## src/rtl/carry_bypass_adder_pipe_if.sv

```systemverilog
// ---------------------------------------------------------------------------
// carry_bypass_adder_pipe_if
//
// Stream bundle for the pipelined carry-bypass adder/subtractor.
// The operand beat travels from the producer to the adder, and the result
// beat travels from the adder to the consumer.
//
//   in_valid   producer -> adder   operand beat valid
//   in_ready   adder -> producer   adder takes the beat this cycle
//   a, b       producer -> adder   operands (WIDTH bits)
//   cin        producer -> adder   carry-in (ignored when subtracting)
//   sub        producer -> adder   0: a+b+cin, 1: a-b
//   out_valid  adder -> consumer   result beat valid
//   out_ready  consumer -> adder   consumer takes the result
//   sum        adder -> consumer   result modulo 2^WIDTH
//   cout       adder -> consumer   carry out of the MSB (1 = no borrow on sub)
//   overflow   adder -> consumer   two's-complement overflow
//
// The master modport is the environment side (producer and consumer), and
// the slave modport is the adder itself.
// ---------------------------------------------------------------------------
interface carry_bypass_adder_pipe_if #(
  parameter int WIDTH = 32
);
  logic             in_valid;
  logic             in_ready;
  logic [WIDTH-1:0] a;
  logic [WIDTH-1:0] b;
  logic             cin;
  logic             sub;
  logic             out_valid;
  logic             out_ready;
  logic [WIDTH-1:0] sum;
  logic             cout;
  logic             overflow;

  modport master (
    output in_valid, a, b, cin, sub, out_ready,
    input  in_ready, out_valid, sum, cout, overflow
  );

  modport slave (
    input  in_valid, a, b, cin, sub, out_ready,
    output in_ready, out_valid, sum, cout, overflow
  );
endinterface

```

## src/rtl/carry_bypass_adder_pipe.sv

```systemverilog
// ---------------------------------------------------------------------------
// carry_bypass_adder_pipe
//
// Pipelined carry-bypass adder/subtractor with a valid/ready stream interface.
// Operands are cut into BLOCK_LEN-bit carry-bypass blocks. Each pipeline stage
// resolves BLOCKS_PER_STAGE blocks and registers its carry for the next stage.
// Operand bits that have not been consumed yet ride down the pipeline with the
// carry, and finished sum bits ride down to the output, so every stage works
// on a different beat. One beat per cycle is sustained. Flow control is a
// single global stall.
//
// Ports
//   clk   single clock, rising edge
//   rst   synchronous, active-high reset
//   bus   slave side of carry_bypass_adder_pipe_if (operand and result streams)
//
// Parameters
//   WIDTH             operand and sum width (must match the interface WIDTH)
//   BLOCK_LEN         bits per carry-bypass block
//   BLOCKS_PER_STAGE  bypass blocks evaluated per pipeline stage
//   WIDTH must be a multiple of BLOCK_LEN*BLOCKS_PER_STAGE.
// ---------------------------------------------------------------------------
module carry_bypass_adder_pipe #(
  parameter int WIDTH            = 32,
  parameter int BLOCK_LEN        = 4,
  parameter int BLOCKS_PER_STAGE = 2
) (
  input  logic                        clk,
  input  logic                        rst,
  carry_bypass_adder_pipe_if.slave    bus
);

  localparam int S          = BLOCK_LEN * BLOCKS_PER_STAGE;
  localparam int NUM_STAGES = WIDTH / S;
  localparam int LAST       = NUM_STAGES - 1;

  logic             advance;
  logic [WIDTH-1:0] bEff;
  logic             cinEff;

  // The whole pipeline moves when the output slot is empty or is being taken.
  // Otherwise every register holds. Bubbles are kept rather than squeezed out,
  // so one enable serves every stage.
  assign advance      = !g_stage[LAST].valid_q || bus.out_ready;
  assign bus.in_ready = advance;

  // Subtraction is done as a + ~b + 1, so the forced carry-in replaces cin.
  assign bEff   = bus.b ^ {WIDTH{bus.sub}};
  assign cinEff = bus.sub | bus.cin;

  for (genvar k = 0; k < NUM_STAGES; k++) begin : g_stage
    localparam int LO = k * S;
    localparam int HI = LO + S;

    logic              upValid;
    logic              upCarry;
    logic [WIDTH-1:LO] srcA;
    logic [WIDTH-1:LO] srcB;
    logic [S-1:0]      sliceA;
    logic [S-1:0]      sliceB;
    logic [S-1:0]      sliceSum;
    logic              sliceCout;

    logic              carry;
    logic              blkCin;
    logic              rc;
    logic              blkP;
    logic              pBit;

    logic              valid_q;
    logic              valid_d;
    logic              carry_q;
    logic              carry_d;
    logic [HI-1:0]     sum_q;
    logic [HI-1:0]     sum_d;

    // Stage 0 takes the operand beat straight from the bus. Later stages take
    // the unconsumed operand bits, the carry and the partial sum that the
    // previous stage registered.
    if (k == 0) begin : g_first
      assign upValid = bus.in_valid;
      assign upCarry = cinEff;
      assign srcA    = bus.a;
      assign srcB    = bEff;
      assign sum_d   = sliceSum;
    end else begin : g_next
      assign upValid = g_stage[k-1].valid_q;
      assign upCarry = g_stage[k-1].carry_q;
      assign srcA    = g_stage[k-1].g_rem.opA_q;
      assign srcB    = g_stage[k-1].g_rem.opB_q;
      assign sum_d   = {sliceSum, g_stage[k-1].sum_q};
    end

    assign sliceA  = srcA[HI-1:LO];
    assign sliceB  = srcB[HI-1:LO];
    assign valid_d = upValid;
    assign carry_d = sliceCout;

    // Carry-bypass evaluation of this stage's slice. Each block ripples
    // internally. If every bit in the block propagates, the block's incoming
    // carry is routed straight past it through the bypass mux, so the carry
    // through the stage only has to pass one ripple plus the chain of muxes.
    always_comb begin
      carry    = upCarry;
      blkCin   = 1'b0;
      rc       = 1'b0;
      blkP     = 1'b0;
      pBit     = 1'b0;
      sliceSum = '0;
      for (int blk = 0; blk < BLOCKS_PER_STAGE; blk++) begin
        blkCin = carry;
        rc     = carry;
        blkP   = 1'b1;
        for (int i = 0; i < BLOCK_LEN; i++) begin
          pBit = sliceA[blk*BLOCK_LEN+i] ^ sliceB[blk*BLOCK_LEN+i];
          sliceSum[blk*BLOCK_LEN+i] = pBit ^ rc;
          rc   = (sliceA[blk*BLOCK_LEN+i] & sliceB[blk*BLOCK_LEN+i]) | (pBit & rc);
          blkP = blkP & pBit;
        end
        carry = blkP ? blkCin : rc;
      end
      sliceCout = carry;
    end

    // Stage register: the valid bit always shifts with the pipeline. Carry and
    // sum only load for real beats, so the output holds the last result across
    // bubbles instead of picking up junk from idle inputs.
    always_ff @(posedge clk) begin
      if (rst) begin
        valid_q <= 1'b0;
        carry_q <= 1'b0;
        sum_q   <= '0;
      end else if (advance) begin
        valid_q <= valid_d;
        if (valid_d) begin
          carry_q <= carry_d;
          sum_q   <= sum_d;
        end
      end
    end

    // Operand bits still to be added move down alongside the carry. The last
    // stage has nothing left to forward.
    if (HI < WIDTH) begin : g_rem
      logic [WIDTH-1:HI] opA_q;
      logic [WIDTH-1:HI] opB_q;

      always_ff @(posedge clk) begin
        if (rst) begin
          opA_q <= '0;
          opB_q <= '0;
        end else if (advance && valid_d) begin
          opA_q <= srcA[WIDTH-1:HI];
          opB_q <= srcB[WIDTH-1:HI];
        end
      end
    end

    // Overflow needs the carry into the MSB. That carry is recovered from the
    // MSB sum bit and its two operand bits (c = s ^ a ^ b'), then XORed with
    // the carry out.
    if (k == LAST) begin : g_last
      logic msbCin;
      logic overflow_q;
      logic overflow_d;

      assign msbCin     = sliceSum[S-1] ^ sliceA[S-1] ^ sliceB[S-1];
      assign overflow_d = msbCin ^ sliceCout;

      always_ff @(posedge clk) begin
        if (rst) begin
          overflow_q <= 1'b0;
        end else if (advance && valid_d) begin
          overflow_q <= overflow_d;
        end
      end
    end
  end

  assign bus.out_valid = g_stage[LAST].valid_q;
  assign bus.sum       = g_stage[LAST].sum_q;
  assign bus.cout      = g_stage[LAST].carry_q;
  assign bus.overflow  = g_stage[LAST].g_last.overflow_q;

endmodule

```

## src/flat_wrapper.sv

```systemverilog
// flat-port wrapper written by rule: the top's interface ports become plain ports
module carry_bypass_adder_pipe_flat 
#(
  parameter int WIDTH            = 32,
  parameter int BLOCK_LEN        = 4,
  parameter int BLOCKS_PER_STAGE = 2
)
  (clk, rst, bus_in_valid, bus_a, bus_b, bus_cin, bus_sub, bus_out_ready, bus_in_ready, bus_out_valid, bus_sum, bus_cout, bus_overflow);
  carry_bypass_adder_pipe_if #(.WIDTH(WIDTH)) bus_i ();
  input  logic clk;
  input  logic rst;
  input wire logic [$bits(bus_i.in_valid)-1:0] bus_in_valid;
  input wire logic [$bits(bus_i.a)-1:0] bus_a;
  input wire logic [$bits(bus_i.b)-1:0] bus_b;
  input wire logic [$bits(bus_i.cin)-1:0] bus_cin;
  input wire logic [$bits(bus_i.sub)-1:0] bus_sub;
  input wire logic [$bits(bus_i.out_ready)-1:0] bus_out_ready;
  output wire logic [$bits(bus_i.in_ready)-1:0] bus_in_ready;
  output wire logic [$bits(bus_i.out_valid)-1:0] bus_out_valid;
  output wire logic [$bits(bus_i.sum)-1:0] bus_sum;
  output wire logic [$bits(bus_i.cout)-1:0] bus_cout;
  output wire logic [$bits(bus_i.overflow)-1:0] bus_overflow;
  assign bus_i.in_valid = bus_in_valid;
  assign bus_i.a = bus_a;
  assign bus_i.b = bus_b;
  assign bus_i.cin = bus_cin;
  assign bus_i.sub = bus_sub;
  assign bus_i.out_ready = bus_out_ready;
  assign bus_in_ready = bus_i.in_ready;
  assign bus_out_valid = bus_i.out_valid;
  assign bus_sum = bus_i.sum;
  assign bus_cout = bus_i.cout;
  assign bus_overflow = bus_i.overflow;
  carry_bypass_adder_pipe #(.WIDTH(WIDTH), .BLOCK_LEN(BLOCK_LEN), .BLOCKS_PER_STAGE(BLOCKS_PER_STAGE)) u_core (.clk(clk), .rst(rst), .bus(bus_i));
endmodule
```

## config.mk

```make
export PLATFORM = ihp-sg13g2
export DESIGN_NAME = carry_bypass_adder_pipe_flat
export DESIGN_NICKNAME = d
export VERILOG_FILES = /design/src/rtl/carry_bypass_adder_pipe_if.sv /design/src/rtl/carry_bypass_adder_pipe.sv /design/src/flat_wrapper.sv
export SDC_FILE = /design/constraint.sdc
export NUM_CORES = 1
export LEC_CHECK = 0
export ABC_AREA = 1
export CAP_MARGIN = 20
export CORE_UTILIZATION = 60
export DETAILED_ROUTE_END_ITERATION = 12
export DONT_BUFFER_PORTS = 1
export GPL_TIMING_DRIVEN = 0
export PLACE_DENSITY = 0.77
export SYNTH_ARGS = -nofsm -noshare
export SYNTH_HDL_FRONTEND = slang
export SYNTH_SLANG_ARGS = --single-unit
```

## constraint.sdc

```tcl
create_clock -name clk -period 3.5 [get_ports clk]
set_input_delay 0.175 -clock clk [delete_from_list [all_inputs] [get_ports clk]]
set_output_delay 0.175 -clock clk [all_outputs]
set_load 0.1 [all_outputs]
```

## ihp-sg13g2_excerpts/config.mk

```make
# Some lines of ihp-sg13g2/config.mk
# A value set with ?= is a default, which the design's own settings replace.
export DONT_USE_CELLS += \
sg13g2_lgcp_1 \
sg13g2_sighold \
sg13g2_slgcp_1 \
sg13g2_dfrbp_2
export CORE_MARGIN ?= 17.5
export PLACE_DENSITY ?= 0.65
export MIN_ROUTING_LAYER    ?= Metal2
export MAX_ROUTING_LAYER    ?= Metal5
```

## ihp-sg13g2_excerpts/tech.lef

```lef
# Some lines of ihp-sg13g2/lef/sg13g2_tech.lef
LAYER Metal1
  TYPE ROUTING ;
  DIRECTION HORIZONTAL ;
  PITCH 0.42 ;
  WIDTH 0.16 ;
END Metal1
LAYER Metal2
  TYPE ROUTING ;
  DIRECTION VERTICAL ;
  PITCH 0.48 ;
  WIDTH 0.20 ;
END Metal2
LAYER Metal3
  TYPE ROUTING ;
  DIRECTION HORIZONTAL ;
  PITCH 0.42 ;
  WIDTH 0.20 ;
END Metal3
LAYER Metal4
  TYPE ROUTING ;
  DIRECTION VERTICAL ;
  PITCH 0.48 ;
  WIDTH 0.20 ;
END Metal4
LAYER Metal5
  TYPE ROUTING ;
  DIRECTION HORIZONTAL ;
  PITCH 0.42 ;
  WIDTH 0.20 ;
END Metal5
# Some lines of ihp-sg13g2/lef/sg13g2_stdcell.lef
SITE CoreSite
  CLASS CORE ;
  SIZE 0.48 BY 3.78 ;
END CoreSite
```

## ihp-sg13g2_excerpts/setRC.tcl

```tcl
# Some lines of ihp-sg13g2/setRC.tcl
# kohm/um and pF/um, for estimates until the routed wires are extracted.
set_layer_rc -layer Metal2 -resistance 2.53519E-03 -capacitance 1.69121E-04
set_layer_rc -layer Metal3 -resistance 1.54329E-03 -capacitance 1.82832E-04
set_layer_rc -layer Metal4 -resistance 6.31424E-04 -capacitance 1.66454E-04
set_layer_rc -layer Metal5 -resistance 6.84051E-04 -capacitance 8.57431E-05
set_wire_rc -signal -resistance 2.07259E-03 -capacitance 1.73072E-04
set_wire_rc -clock -resistance 2.48603E-03 -capacitance 1.44812E-04
```

## ihp-sg13g2_excerpts/cells.lib

```liberty
/* Parts of the Liberty data used for synthesis and timing (excerpt, values as in the source). It
   holds, for a selection of cell families, the type with the most instances after synthesis of the
   first run. Some cells of the worst setup path after synthesis of the first run are included. Some
   of that path's arcs have their delay table, in full. The other tables are samples, cut to their
   first index points. Everything else is left out. */
/* ihp-sg13g2/lib/sg13g2_stdcell_typ_1p20V_25C.lib */
library (sg13g2_stdcell_typ_1p20V_25C) {
  delay_model : table_lookup;
  capacitive_load_unit (1,pf);
  leakage_power_unit : "1pW";
  time_unit : "1ns";
  voltage_unit : "1V";
  nom_temperature : 25;
  nom_voltage : 1.2;
  operating_conditions (sg13g2_stdcell_typ_1p20V_25C) {
    process : 1;
    temperature : 25;
    voltage : 1.2;
  }
  lu_table_template (TIMING_DELAY_7x7ds1) {
    variable_1 : input_net_transition;
    variable_2 : total_output_net_capacitance;
  }
  power_lut_template (passive_POWER_7x1ds1) {
    variable_1 : input_transition_time;
  }
  cell (sg13g2_a21oi_1) {
    area : 9.072;
    cell_leakage_power : 114.477;
    pin (Y) {
      direction : "output";
      function : "!((A1*A2)+B1)";
      max_capacitance : 0.3;
      timing () {
        related_pin : "A2";
        timing_sense : negative_unate;
        timing_type : combinational;
        cell_fall (TIMING_DELAY_7x7ds1) {
          index_1 ("0.0186, 0.0966, 0.174, 0.3294, 0.6408, 1.263, 2.5074");
          index_2 ("0.001, 0.0234, 0.039, 0.0648, 0.108, 0.18, 0.3");
          values ( \
            "0.0437264, 0.138243, 0.202253, 0.307777, 0.484323, 0.777835, 1.26719", \
            "0.0725252, 0.175583, 0.240124, 0.345771, 0.522307, 0.816419, 1.30523", \
            "0.0914559, 0.207923, 0.275062, 0.381905, 0.558629, 0.85247, 1.34211", \
            "0.117786, 0.261257, 0.336195, 0.449849, 0.629933, 0.924408, 1.41415", \
            "0.153592, 0.344823, 0.436272, 0.566693, 0.762833, 1.06775, 1.55973", \
            "0.200996, 0.46861, 0.587389, 0.752247, 0.983912, 1.32493, 1.84301", \
            "0.265774, 0.637842, 0.805929, 1.027, 1.32473, 1.73945, 2.33171" \
          );
        }
      }
    }
    pin (A1) {
      direction : "input";
      capacitance : 0.00301392;
      rise_capacitance : 0.00298592;
      fall_capacitance : 0.00304192;
    }
    pin (A2) {
      direction : "input";
      capacitance : 0.00304949;
      rise_capacitance : 0.00309582;
      fall_capacitance : 0.00300316;
    }
    pin (B1) {
      direction : "input";
      capacitance : 0.00287829;
      rise_capacitance : 0.0029488;
      fall_capacitance : 0.00280779;
    }
  }
  cell (sg13g2_dfrbpq_1) {
    area : 48.9888;
    cell_leakage_power : 510.516;
    pin (Q) {
      direction : "output";
      function : "IQ";
      max_capacitance : 0.3;
      timing () {
        related_pin : "CLK";
        timing_sense : non_unate;
        timing_type : rising_edge;
        cell_rise (TIMING_DELAY_7x7ds1) {
          index_1 ("0.0186, 0.0966, 0.174, 0.3294, 0.6408, 1.263, 2.5074");
          index_2 ("0.001, 0.0234, 0.039, 0.0648, 0.108, 0.18, 0.3");
          values ( \
            "0.156312, 0.221556, 0.264872, 0.336742, 0.456284, 0.655461, 0.98727", \
            "0.193883, 0.259702, 0.303134, 0.374646, 0.494267, 0.693571, 1.02603", \
            "0.219552, 0.28525, 0.328671, 0.400172, 0.519756, 0.718981, 1.05283", \
            "0.258003, 0.323679, 0.367198, 0.438686, 0.558207, 0.75734, 1.0894", \
            "0.313349, 0.378983, 0.422406, 0.494019, 0.613563, 0.812697, 1.14462", \
            "0.389671, 0.455303, 0.498808, 0.570266, 0.689911, 0.889149, 1.22102", \
            "0.492522, 0.55849, 0.601935, 0.673454, 0.793027, 0.992345, 1.32417" \
          );
        }
      }
    }
    pin (CLK) {
      direction : "input";
      capacitance : 0.00276968;
      rise_capacitance : 0.00296935;
      fall_capacitance : 0.00253673;
      internal_power () {
        rise_power (passive_POWER_7x1ds1) {
          index_1 ("0.0186, 0.0966, 0.174");
          values ( \
            "0.0110468, 0.0106605, 0.0106869" \
          );
        }
      }
    }
    pin (D) {
      direction : "input";
      capacitance : 0.00141962;
      rise_capacitance : 0.00140953;
      fall_capacitance : 0.00142972;
    }
    pin (RESET_B) {
      direction : "input";
      capacitance : 0.00508666;
      rise_capacitance : 0.00509659;
      fall_capacitance : 0.00507838;
    }
    ff (IQ,IQN) {
      clear : "RESET_B'";
      clocked_on : "CLK";
      next_state : "D";
    }
  }
  cell (sg13g2_inv_1) {
    area : 5.4432;
    cell_leakage_power : 63.0032;
    pin (Y) {
      direction : "output";
      function : "!(A)";
      max_capacitance : 0.3;
    }
    pin (A) {
      direction : "input";
      capacitance : 0.00286745;
      rise_capacitance : 0.0029192;
      fall_capacitance : 0.00281571;
    }
  }
  cell (sg13g2_nand2_1) {
    area : 7.2576;
    pin (Y) {
      direction : "output";
      function : "!(A*B)";
      max_capacitance : 0.3;
      timing () {
        related_pin : "A";
        timing_sense : negative_unate;
        timing_type : combinational;
        cell_rise (TIMING_DELAY_7x7ds1) {
          index_1 ("0.0186, 0.0966, 0.174, 0.3294, 0.6408, 1.263, 2.5074");
          index_2 ("0.001, 0.0234, 0.039, 0.0648, 0.108, 0.18, 0.3");
          values ( \
            "0.022718, 0.0868603, 0.130096, 0.20142, 0.320847, 0.520133, 0.85146", \
            "0.0437056, 0.129513, 0.174291, 0.246105, 0.365471, 0.565524, 0.89649", \
            "0.0541793, 0.163308, 0.213434, 0.287968, 0.407899, 0.606988, 0.938816", \
            "0.0673349, 0.215685, 0.278617, 0.36541, 0.493274, 0.695091, 1.0268", \
            "0.0822709, 0.29173, 0.37664, 0.49014, 0.644312, 0.865312, 1.20561", \
            "0.0964593, 0.388683, 0.511224, 0.665425, 0.871485, 1.1448, 1.53076", \
            "0.10454, 0.507495, 0.681373, 0.905076, 1.19194, 1.56387, 2.05647" \
          );
        }
      }
    }
    pin (A) {
      direction : "input";
      capacitance : 0.00288593;
      rise_capacitance : 0.00292764;
      fall_capacitance : 0.00284422;
    }
    pin (B) {
      direction : "input";
      capacitance : 0.00297812;
      rise_capacitance : 0.00309603;
      fall_capacitance : 0.0028602;
    }
  }
  cell (sg13g2_o21ai_1) {
    area : 9.072;
    cell_leakage_power : 126.64;
    pin (Y) {
      direction : "output";
      function : "!((A1+A2)*B1)";
      max_capacitance : 0.3;
    }
    pin (A1) {
      direction : "input";
      capacitance : 0.00337155;
      rise_capacitance : 0.00346418;
      fall_capacitance : 0.00327892;
    }
    pin (A2) {
      direction : "input";
      capacitance : 0.0033406;
      rise_capacitance : 0.00352754;
      fall_capacitance : 0.00315366;
    }
    pin (B1) {
      direction : "input";
      capacitance : 0.00320963;
      rise_capacitance : 0.00329962;
      fall_capacitance : 0.00311964;
    }
  }
}
```

== After elaboration in Yosys (flattened, before gate mapping) ==
Cells that the tools add are included.

* Register bits: 185
* Latch bits: 0
* Bits in writable memories: 0
* ROM bits: 0
* Bits of input ports: 70
* Output and inout bits: 36
* Logic and storage cells: 226
* Memories: 0

* Add/sub/neg operators: 0
* Multiply operators: 0
* Divide/modulo/power cells: 0
* Order comparisons: 0
* Equality and inequality tests: 0
* Shift-type cells: 0
* Multiplexer cells: 8
* Bitwise logic cells: 189
* Reduce and logical (&&, ||, !) cells: 10

{| class="wikitable"
|+ Operator list
! operator !! count
|-
| AND 1 bit || 88
|-
| XOR 1 bit || 67
|-
| OR 1 bit || 33
|-
| XOR 32 bit || 1
|-
| two-way mux 1 bit || 8
|-
| AND reduction 2 bit || 4
|-
| logical AND 1 bit || 4
|-
| zero test 1 bit || 1
|-
| logical OR 1 bit || 1
|}

== Logic depth before layout (Yosys ltp) ==
Gate-level depths: netlist of the first run.

* Depth in word-level cells: 20
* Mapped depth: 18
* Depth with buffers taken out: 18

== Least setup slack after synthesis of the first run ==
No wires, ideal clock.

* Kind: reg-to-reg
* Start point: reg u_core.g_stage[3].valid_q (netlist: u_core.bus.out_valid)
* End point: reg u_core.g_stage[1].g_rem.opA_q[16] (netlist bit)
* Library setup time: 0.126 ns
* Arrival time: 1.664 ns
* Required time: 3.374 ns
* Path slack: 1.709 ns
* Stages on the path, launching flop included: 8
* Buffers on the path: 3
* Clock period less this slack: 1.791 ns
* Cells stage by stage: dfrbpq_1 nor2b_1 inv_1 nand2_1 buf_1 buf_16 buf_1 a21oi_1

* Cells in the longest elaborated chain, start to end: 3

{| class="wikitable"
|+ Ends and longest elaborated chain
! element !! RTL line !! source
|-
| start, declared || carry_bypass_adder_pipe.sv:70 || <nowiki>logic valid_q;</nowiki>
|-
| start signal, assigned || carry_bypass_adder_pipe.sv:134 || <nowiki>valid_q <= valid_d;</nowiki>
|-
| zero test 1 bit || carry_bypass_adder_pipe.sv:44 || <nowiki>assign advance = !g_stage[LAST].valid_q || bus.out_ready;</nowiki>
|-
| logical OR 1 bit || carry_bypass_adder_pipe.sv:44 ||
|-
| net bus_in_ready || flat_wrapper.sv:18 || <nowiki>output wire logic [$bits(bus_i.in_ready)-1:0] bus_in_ready;</nowiki>
|-
| logical AND 1 bit || carry_bypass_adder_pipe.sv:152 || <nowiki>end else if (advance && valid_d) begin</nowiki>
|-
| end signal, assigned || carry_bypass_adder_pipe.sv:153 || <nowiki>opA_q <= srcA[WIDTH-1:HI];</nowiki>
|-
| end, declared || carry_bypass_adder_pipe.sv:145 || <nowiki>logic [WIDTH-1:HI] opA_q;</nowiki>
|}

The timed path passes the listed nets, and every way through them passes these cells.
A chain may end at the register's enable or synchronous reset.

== Worst setup path in the final report of the first run ==
* Start point: reg u_core.g_stage[3].valid_q (netlist: u_core.bus.out_valid)
* End point: reg u_core.g_stage[0].carry_q

* Cells in the longest elaborated chain, start to end: 3

{| class="wikitable"
|+ Ends and longest elaborated chain
! element !! RTL line !! source
|-
| zero test 1 bit || carry_bypass_adder_pipe.sv:44 ||
|-
| logical OR 1 bit || carry_bypass_adder_pipe.sv:44 ||
|-
| net bus_in_ready || flat_wrapper.sv:18 ||
|-
| AND reduction 2 bit (no line) || n/a ||
|-
| end signal, assigned || carry_bypass_adder_pipe.sv:136 || <nowiki>carry_q <= carry_d;</nowiki>
|-
| end, declared || carry_bypass_adder_pipe.sv:72 || <nowiki>logic carry_q;</nowiki>
|}

The timed path passes the listed nets, and every way through them passes these cells.

== Cells and area after synthesis of the first run, for the excerpt's cell types ==
{| class="wikitable"
|+ Cells by type
! cell type !! count !! area of all instances (um^2)
|-
| dfrbpq_1 || 185 || 9062.9
|-
| o21ai_1 || 185 || 1678.3
|-
| a21oi_1 || 183 || 1660.2
|-
| inv_1 || 114 || 620.5
|-
| nand2_1 || 50 || 362.9
|-
| other types (15) || 212 || 2536.5
|-
| all cells || 929 || 15921.4
|}

== Worst setup path after synthesis of the first run, arc by arc ==
No wires, ideal clock.

* Kind: reg-to-reg
* Clock arrival at the launching flip-flop: 0.0000 ns

{| class="wikitable"
|+ Arc by arc
! cell type !! timing arc !! edges !! input transition (ns) !! load capacitance (pF) !! arc delay (ns)
|-
| dfrbpq_1 || CLK to Q || rise to rise || 0.0000 || 0.1023 || 0.4314
|-
| nor2b_1 || B_N to Y || rise to rise || 0.4194 || 0.0147 || 0.2514
|-
| inv_1 || A to Y || rise to fall || 0.1407 || 0.1116 || 0.3448
|-
| nand2_1 || A to Y || fall to rise || 0.3442 || 0.0023 || 0.0768
|-
| buf_1 || A to X || rise to rise || 0.0713 || 0.0471 || 0.2043
|-
| buf_16 || A to X || rise to rise || 0.1993 || 0.0322 || 0.1303
|-
| buf_1 || A to X || rise to rise || 0.0306 || 0.0310 || 0.1417
|-
| a21oi_1 || A2 to Y || rise to fall || 0.1342 || 0.0014 || 0.0838
|}

* Arrival time: 1.6645 ns
* Required time: 3.3739 ns
* Path slack: 1.7094 ns

==> parameters.txt, run 1 <==
Parameter                              Value

Status
  Outcome    finished, violations left
  Violations in the final reports    max-fanout violations

Clocking
  Number of sinks on the clock net    185
  Clk buf depth    3
  Worst-Skew Late Latency    0.38 ns
  Clock slew at reported path FFs    0.03 ns
  Clock tree from TritonCTS    done
  Root Buffer    buf_8
  Inserted Clock Buffers    slightly below 50
  H-tree levels    5

STA
  Hold violation count in the final report    0
  Pins over their fanout limit    1
  Slew HR    77.21%
  Fmax achieved    around 380 MHz
  Setup TNS Final    0 ns
  Setup repair after global routing missed its margin    false
  Actual slew at the worst max-slew pin    0.5713 ns
  Min cycle time layout    2.635 ns
  Max-slew violation count    0
  Crit share post-route    75.30%
  Fin Clk Skew    ~0.016 ns
  Number of failing setup endpoints in the final timing report    0

Critical path
  Worst Reg2Reg Path Length in Cells    10
  Worst endpoint data arrival time    around 2.9 ns
  Endpoint required time on the critical path    ~3.8 ns
  Type of the setup path with the least slack    register to register
  Startpoint Class    register
  CP max FO    8
  Setup crit end kind    register

Power and ir drop
  Power Dens Cells    276.8 nW/um^2
  Leak    ~500 nW
  Tot Pwr    between 0.005 and 0.006 W
  Worst-case vdd ir drop    just over 4 mV

Die
  Total number of placement rows    42
  Die outline area    39160 sq um
  Chip width    a little under 200 um
  Well tap count    0
  Die span in y    197.9 um
  Core Region    approximately 26000 sq um
  Initial core utilization    61.81%
  Total I/O pin count    around 110

Route
  Final WL    between 30000 and 40000 um
  Drt wl/cell    ~24 um
  Total via count after detailed routing    roughly 7000
  Drt first-iter violations    ~320
  Post-detailed-route via-to-cell ratio    ~5.4
  Drt drc    0
  Initial DRT Pass Iterations    5
  Final ANT Viol Nets    0

Synthesis
  Area share of the leading cell type in the synthesized netlist    a little under three fifths
  Syn Inst Count    a little over 900
  Dominant cells by area after synthesis    dfrbpq_1, o21ai_1, a21oi_1
  Post-synthesis average cell area    around 17 sq um
  Cell types with the highest counts after synthesis    dfrbpq_1, o21ai_1, a21oi_1
  Share of synthesized area occupied by flip-flops and latches    a little under three fifths
  Syn. warnings    1
  Count of state elements after synthesis    185
  Most used flip-flop cell after synthesis    dfrbpq_1
  Library cell occupying the most area in the post-synthesis netlist    dfrbpq_1
  Post-synth cell types    20
  Cell area after technology mapping    15920 sq um

Final layout
  Fraction of layout cells with a size suffix above 1    under 10%
  Antenna Diode Count    0
  Final net count    between 1000 and 1500
  P&R area growth vs syn    25.17%
  Final cell count without fillers    between 1000 and 1500
  Fin util    between 70 and 80%

Placed design
  Placed insts    1171
  Number of port buffers    0
  RePlAce Congestion    ~0.50
  Hpwl dp    roughly 24000 um

Global route
  Number of antenna violations at the first check in global routing    0
  Overall routing resource usage    10.71%
  Vias in the first global route    7243
  Largest net degree at the start of global routing    17
  First-pass GRT wire length    around 48000 um
  GRT overflow    0

Hold path
  Worst hold path cell count    3
  Worst hold path type    input pin to register

Run
  Max-capacitance violation count    0
==> metal layers <==
layer   track usage (%)  routed length, um
Metal2            26.19              15940
Metal4           0.2148                951
Metal3            17.36              13840
Metal5                0                  0
==> metrics by stage <==
step | cell area, sq um | hold slack [ns] | setup WS, ns
global placement | 17260 | 0.2770 | 1.312
CTS | 19860 | 0.0008488 | 0.9540
detailed placement | 17680 | 0.2816 | 0.9639
floorplan | 17260 | 0.2666 | 1.709
finish | 19930 | 0.01856 | 0.8646
global route | 19930 | 0.005672 | 0.6586
==> timing repair <==
item / in CTS / in global routing
hold buffers: 39 / 4
setup buffers: 0 / 0
resized for setup: 0 / 0
hold endpoints to repair: 39 / 3
==> path summary, 6_finish.rpt <==
check	slack (ns)	from	endpoint
setup / recovery	0.86	u_core.bus.out_valid$_SDFFE_PP0P_	u_core.g_stage[0].carry_q$_SDFFE_PP0P_
hold reg to reg	0.29	u_core.g_stage[1].sum_q[6]$_SDFFE_PP0P_	u_core.g_stage[1].sum_q[6]$_SDFFE_PP0P_
hold / removal	0.02	bus_b[20]	u_core.g_stage[0].g_rem.opB_q[20]$_SDFFE_PP0P_
setup reg to reg	0.86	u_core.bus.out_valid$_SDFFE_PP0P_	u_core.g_stage[0].carry_q$_SDFFE_PP0P_
==> cells by family after synthesis <==
logic type	after synthesis	synth area share (%)
compound gates	373	21.42
flops	185	56.92
buf+inv	178	7.749
xor+xnor	91	8.296
other cells	1	0.04558
simple gates	101	5.561
==> worst max-delay path: stages (launching register included) <==
cell and delay [ns]:
dfrbpq_1 0.46, nor2b_1 0.34, inv_1 0.48, nand2_1 0.09, buf_2 0.10, buf_1 0.17
buf_1 0.13, buf_1 0.20, nor2_1 0.10, a21oi_2 0.07, dlygate4sd3_1 0.36
==> cells in the final DEF, fill, tap and decap left out, types with 6 or more instances in the layout <==
cell type      Yosys  final
xor2_1            57     57
xnor2_1           34     34
o21ai_1          185    185
inv_1            114    121
buf_1             51    110
nand2_1           50     50
buf_8              3     36
dfrbpq_1         185    185
tiehi              1    185
nand3_1            6      6
buf_2              7      7
buf_16             2     18
a21oi_1          183    183
dlygate4sd3_1      0     43
nand2_2           36     36
==> registers in the layout, summed over array words and instances (netlist names) <==
signal,count
u_core.g_stage.carry_q,3
u_core.g_stage.g_rem.opA_q,48
u_core.bus.out_valid,1
u_core.g_stage.sum_q,48
u_core.bus.cout,1
u_core.g_stage.g_rem.opB_q,48
u_core.bus.sum,32
u_core.g_stage.valid_q,3
u_core.bus.overflow,1
==> power breakdown <==
part | total, W | internal (W) | switching (W)
Clock | 0.00201 | 0.00136 | 0.000652
Combinational | 0.000391 | 0.000154 | 0.000236
Sequential | 0.00311 | 0.00302 | 0.0000949
Total | 0.00552 | 0.00453 | 0.000983
==> cell type report <==
class | count | area, sq um
repair buffers | 102 | 1130
clock inverters | 7 | 38.10
inverters | 115 | 638.7
flip-flops and latches | 185 | 9063
multi-input cells | 565 | 5617
fillers | 1093 | 5828
tie cells | 185 | 1343
plain buffers | 63 | 595.1
clock buffers | 49 | 1504
(Power assumes the default switching activity.)
==> inputs of run 2 (changes only) <==
--- a/config.mk
+++ b/config.mk
@@ -5,13 +5,13 @@
 export SDC_FILE = /design/constraint.sdc
 export NUM_CORES = 1
 export LEC_CHECK = 0
-export ABC_AREA = 1
+export ABC_AREA = 0
 export CAP_MARGIN = 20
 export CORE_UTILIZATION = 60
 export DETAILED_ROUTE_END_ITERATION = 12
 export DONT_BUFFER_PORTS = 1
 export GPL_TIMING_DRIVEN = 0
-export PLACE_DENSITY = 0.77
+export PLACE_DENSITY = 0.76
 export SYNTH_ARGS = -nofsm -noshare
 export SYNTH_HDL_FRONTEND = slang
 export SYNTH_SLANG_ARGS = --single-unit
==> constraint.sdc (replaced) <==
create_clock -name clk -period 2.47 [get_ports clk]
set_input_delay 0.1235 -clock clk [delete_from_list [all_inputs] [get_ports clk]]
set_output_delay 0.1235 -clock clk [all_outputs]
set_load 0.1 [all_outputs]
==> run 2 against run 1 <==
Net effect:
- the flow still finishes with violations (max-fanout violations)
- combinational power grew 29%
- clock power grew 42%
- critical path type unchanged
- hold slack lost 0.0049 ns
- highest routed layer unchanged
- sequential share of layout area shrank 3.9 points
==> parameters.txt, run 2 <==
Parameter                              Value

STA
  Min cycle time layout    about 2.1 ns
  Number of failing setup endpoints in the final timing report    0
  Setup WS post-layout    0.3321 ns
  Crit share post-route    a little under 90%
  Slew HR    approximately four fifths
  Actual slew at the worst max-slew pin    around 0.45 ns
  Setup repair after global routing missed its margin    false
  Pins over their fanout limit    1
  Max-slew violation count    0
  Hold violation count in the final report    0
  Fin Clk Skew    approximately 0.005 ns
  Fmax achieved    roughly 470 MHz
  Worst Hold Margin    ~0.014 ns

Power and ir drop
  Tot Pwr    around 0.0076 W
  Power Dens Cells    roughly 350 nW/um^2
  Leak    roughly 550 nW
  Worst-case vdd ir drop    approximately 9.8 mV

Die
  Total number of placement rows    44
  Core Region    28420 sq um
  Well tap count    0
  Initial core utilization    ~62%
  Die outline area    between 40000 and 50000 sq um
  Total I/O pin count    ~110
  Die span in y    206.3 um
  Chip width    ~210 um

Synthesis
  Syn Inst Count    between 1000 and 1500
  Most used flip-flop cell after synthesis    dfrbpq_1
  Syn. warnings    1
  Area share of the leading cell type in the synthesized netlist    a little over 50%
  Post-synthesis average cell area    about 15 sq um
  Share of synthesized area occupied by flip-flops and latches    slightly above 50%
  Fraction of the mapped netlist area in simple logic gates    about 23%
  Post-synth cell types    32
  Cell types with the highest counts after synthesis    nand2_1, dfrbpq_1, a21oi_1
  Cell with the most instances after synthesis    nand2_1
  Complex-gate fraction of the synthesized area    roughly an eighth
  Synthesized-area fraction occupied by xor and xnor cells    under 10%
  Cell area after technology mapping    roughly 18000 sq um
  Count of state elements after synthesis    approximately 190
  Post-synthesis mux area share    less than 1%
  Dominant cells by area after synthesis    dfrbpq_1, nand2_1, a21oi_1
  Library cell occupying the most area in the post-synthesis netlist    dfrbpq_1
  Main combinational cell family by area after synthesis    simple AND/OR/NAND/NOR gates

Placed design
  Worst setup slack before clock tree synthesis    -0.1852 ns
  Placed insts    between 1000 and 1500
  Placed Instance Area    around 19000 sq um
  RePlAce Congestion    0.5281
  Hpwl dp    between 20000 and 30000 um
  Number of port buffers    0

Final layout
  Antenna Diode Count    0
  Biggest registers after layout    u_core.g_stage.g_rem.opA_q: 48 flops, u_core.g_stage.g_rem.opB_q: 48 flops, u_core.g_stage.sum_q: 48 flops
  Final cell count without fillers    about 1500
  Cell area after layout    between 20000 and 25000 sq um
  Fraction of layout cells with a size suffix above 1    under 10%
  Final net count    between 1500 and 2000
  Commonest non-fill, non-tap cell in the layout    nand2_1
  Count of fill cells added during filler insertion    1211
  P&R area growth vs syn    23.81%
  Highest-count cells in the layout ignoring fill and taps    nand2_1, tiehi, dfrbpq_1, a21oi_1, buf_1

Clocking
  Inserted Clock Buffers    49
  Clock tree from TritonCTS    done
  Clk buf depth    3
  Root Buffer    buf_8
  H-tree levels    5
  Worst-Skew Late Latency    about 0.37 ns
  Number of sinks on the clock net    185
  Total setup buffers inserted after CTS    0
  Clock slew at reported path FFs    0.03 ns

Critical path
  Worst endpoint data arrival time    approximately 2.4 ns
  Setup crit end kind    register
  Endpoint required time on the critical path    approximately 2.7 ns
  Type of the setup path with the least slack    register to register
  CP max FO    9
  Startpoint Class    register
  Worst Reg2Reg Path Length in Cells    9

Status
  Violations in the final reports    max-fanout violations
  Outcome    finished, violations left

Route
  Detailed-routed wire length on Metal3    approximately 16000 um
  Total via count after detailed routing    around 8300
  Post-detailed-route via-to-cell ratio    about 5.6
  Drt wl/cell    approximately 24 um
  Drt drc    0
  Metal4 WL post-DR    about 950 um
  Final WL    approximately 36000 um
  Drt first-iter violations    404
  Wire length the detailed router placed on Metal2    roughly 19000 um
  Initial DRT Pass Iterations    5
  Final ANT Viol Nets    0

Hold path
  Worst hold path type    input pin to register
  Worst hold path cell count    4

Global route
  Vias in the first global route    8486
  Largest net degree at the start of global routing    17
  First-pass GRT wire length    approximately 56000 um
  GRT overflow    0
  Number of antenna violations at the first check in global routing    0
  Overall routing resource usage    11.49%

Run
  Max-capacitance violation count    0
[run 2: cell types whose count changed in the layout (fill, tap and decap cells not counted), moves of 36 or more]
cell | before | now
nand2_1 | 50 | 311
o21ai_1 | 185 | 31
inv_1 | 121 | 23
nor2_1 | 4 | 90
nor3_1 | 0 | 42
nand2_2 | 36 | 0
[run 2: critical path, stage by stage, from the launching register on]
cell and delay, ns:
dfrbpq_2 0.33, nor2b_2 0.27, inv_2 0.28, nand2_1 0.16
buf_2 0.13, buf_1 0.21, buf_2 0.16, buf_1 0.24
nor2_1 0.13, nor3_1 0.09
[run 2: logic make-up (layout without fill, tap and decap cells)]
group | count (synthesis) | count (layout)
simple gates | 515 | 515
compound gates | 233 | 233
flops | 185 | 185
buf+inv | 116 | 288
xor+xnor | 88 | 88
other cells | 1 | 185
mux | 1 | 1
[run 2: power by group]
group	switching (W)	total, W	internal, W
Combinational	0.000298	0.000505	0.000207
Clock	0.000932	0.00286	0.00193
Sequential	0.0000518	0.00424	0.00418
[run 2: layout make-up]
cell class              instances  area (sq um)  area share, %
tie cells                     185          1343          6.163
repair buffers                116          1305          5.988
flip-flops and latches        185          9065          41.61
inverters                      17         94.35         0.4330
multi-input cells             837          7577          34.78
clock buffers                  49          1504          6.904
plain buffers                  99         861.8          3.956
clock inverters                 7         38.10         0.1749
[run 2: layer usage]
metal | share of wire [%] | vias up | GRT usage, %
Metal1 | - | 4414 | -
Metal2 | 54 | 3737 | 29.15
Metal3 | 43 | 164 | 17.75
Metal4 | 2.7 | 0 | 0.2610
Metal5 | 0 | - | 0
[run 2: final timing paths]
kind	startpoint	endpoint	slack [ns]
setup / recovery	u_core.bus.out_valid$_SDFFE_PP0P_	u_core.g_stage[0].g_rem.opB_q[29]$_SDFFE_PP0P_	0.33
hold / removal	bus_a[6]	u_core.g_stage[0].sum_q[6]$_SDFFE_PP0P_	0.01
setup reg to reg	u_core.bus.out_valid$_SDFFE_PP0P_	u_core.g_stage[0].g_rem.opB_q[29]$_SDFFE_PP0P_	0.33
hold reg to reg	u_core.g_stage[0].g_rem.opB_q[17]$_SDFFE_PP0P_	u_core.g_stage[1].g_rem.opB_q[17]$_SDFFE_PP0P_	0.29
[run 2: timing repair]
action / CTS / global route
endpoints found under the hold margin: 52 / 0
endpoints found under the setup margin: 46 / 3
gates resized for setup: 2 / 1
hold buffers: 51 / 0
pin swaps: 0 / 0
[run 2: stage by stage]
step                      utilization (%)  setup TNS [ns]
final                               76.66               0
after global routing                76.66               0
after CTS                           76.65               0
after detailed placement            68.28          -2.307
after global placement              66.62               0
after floorplan                         -               0
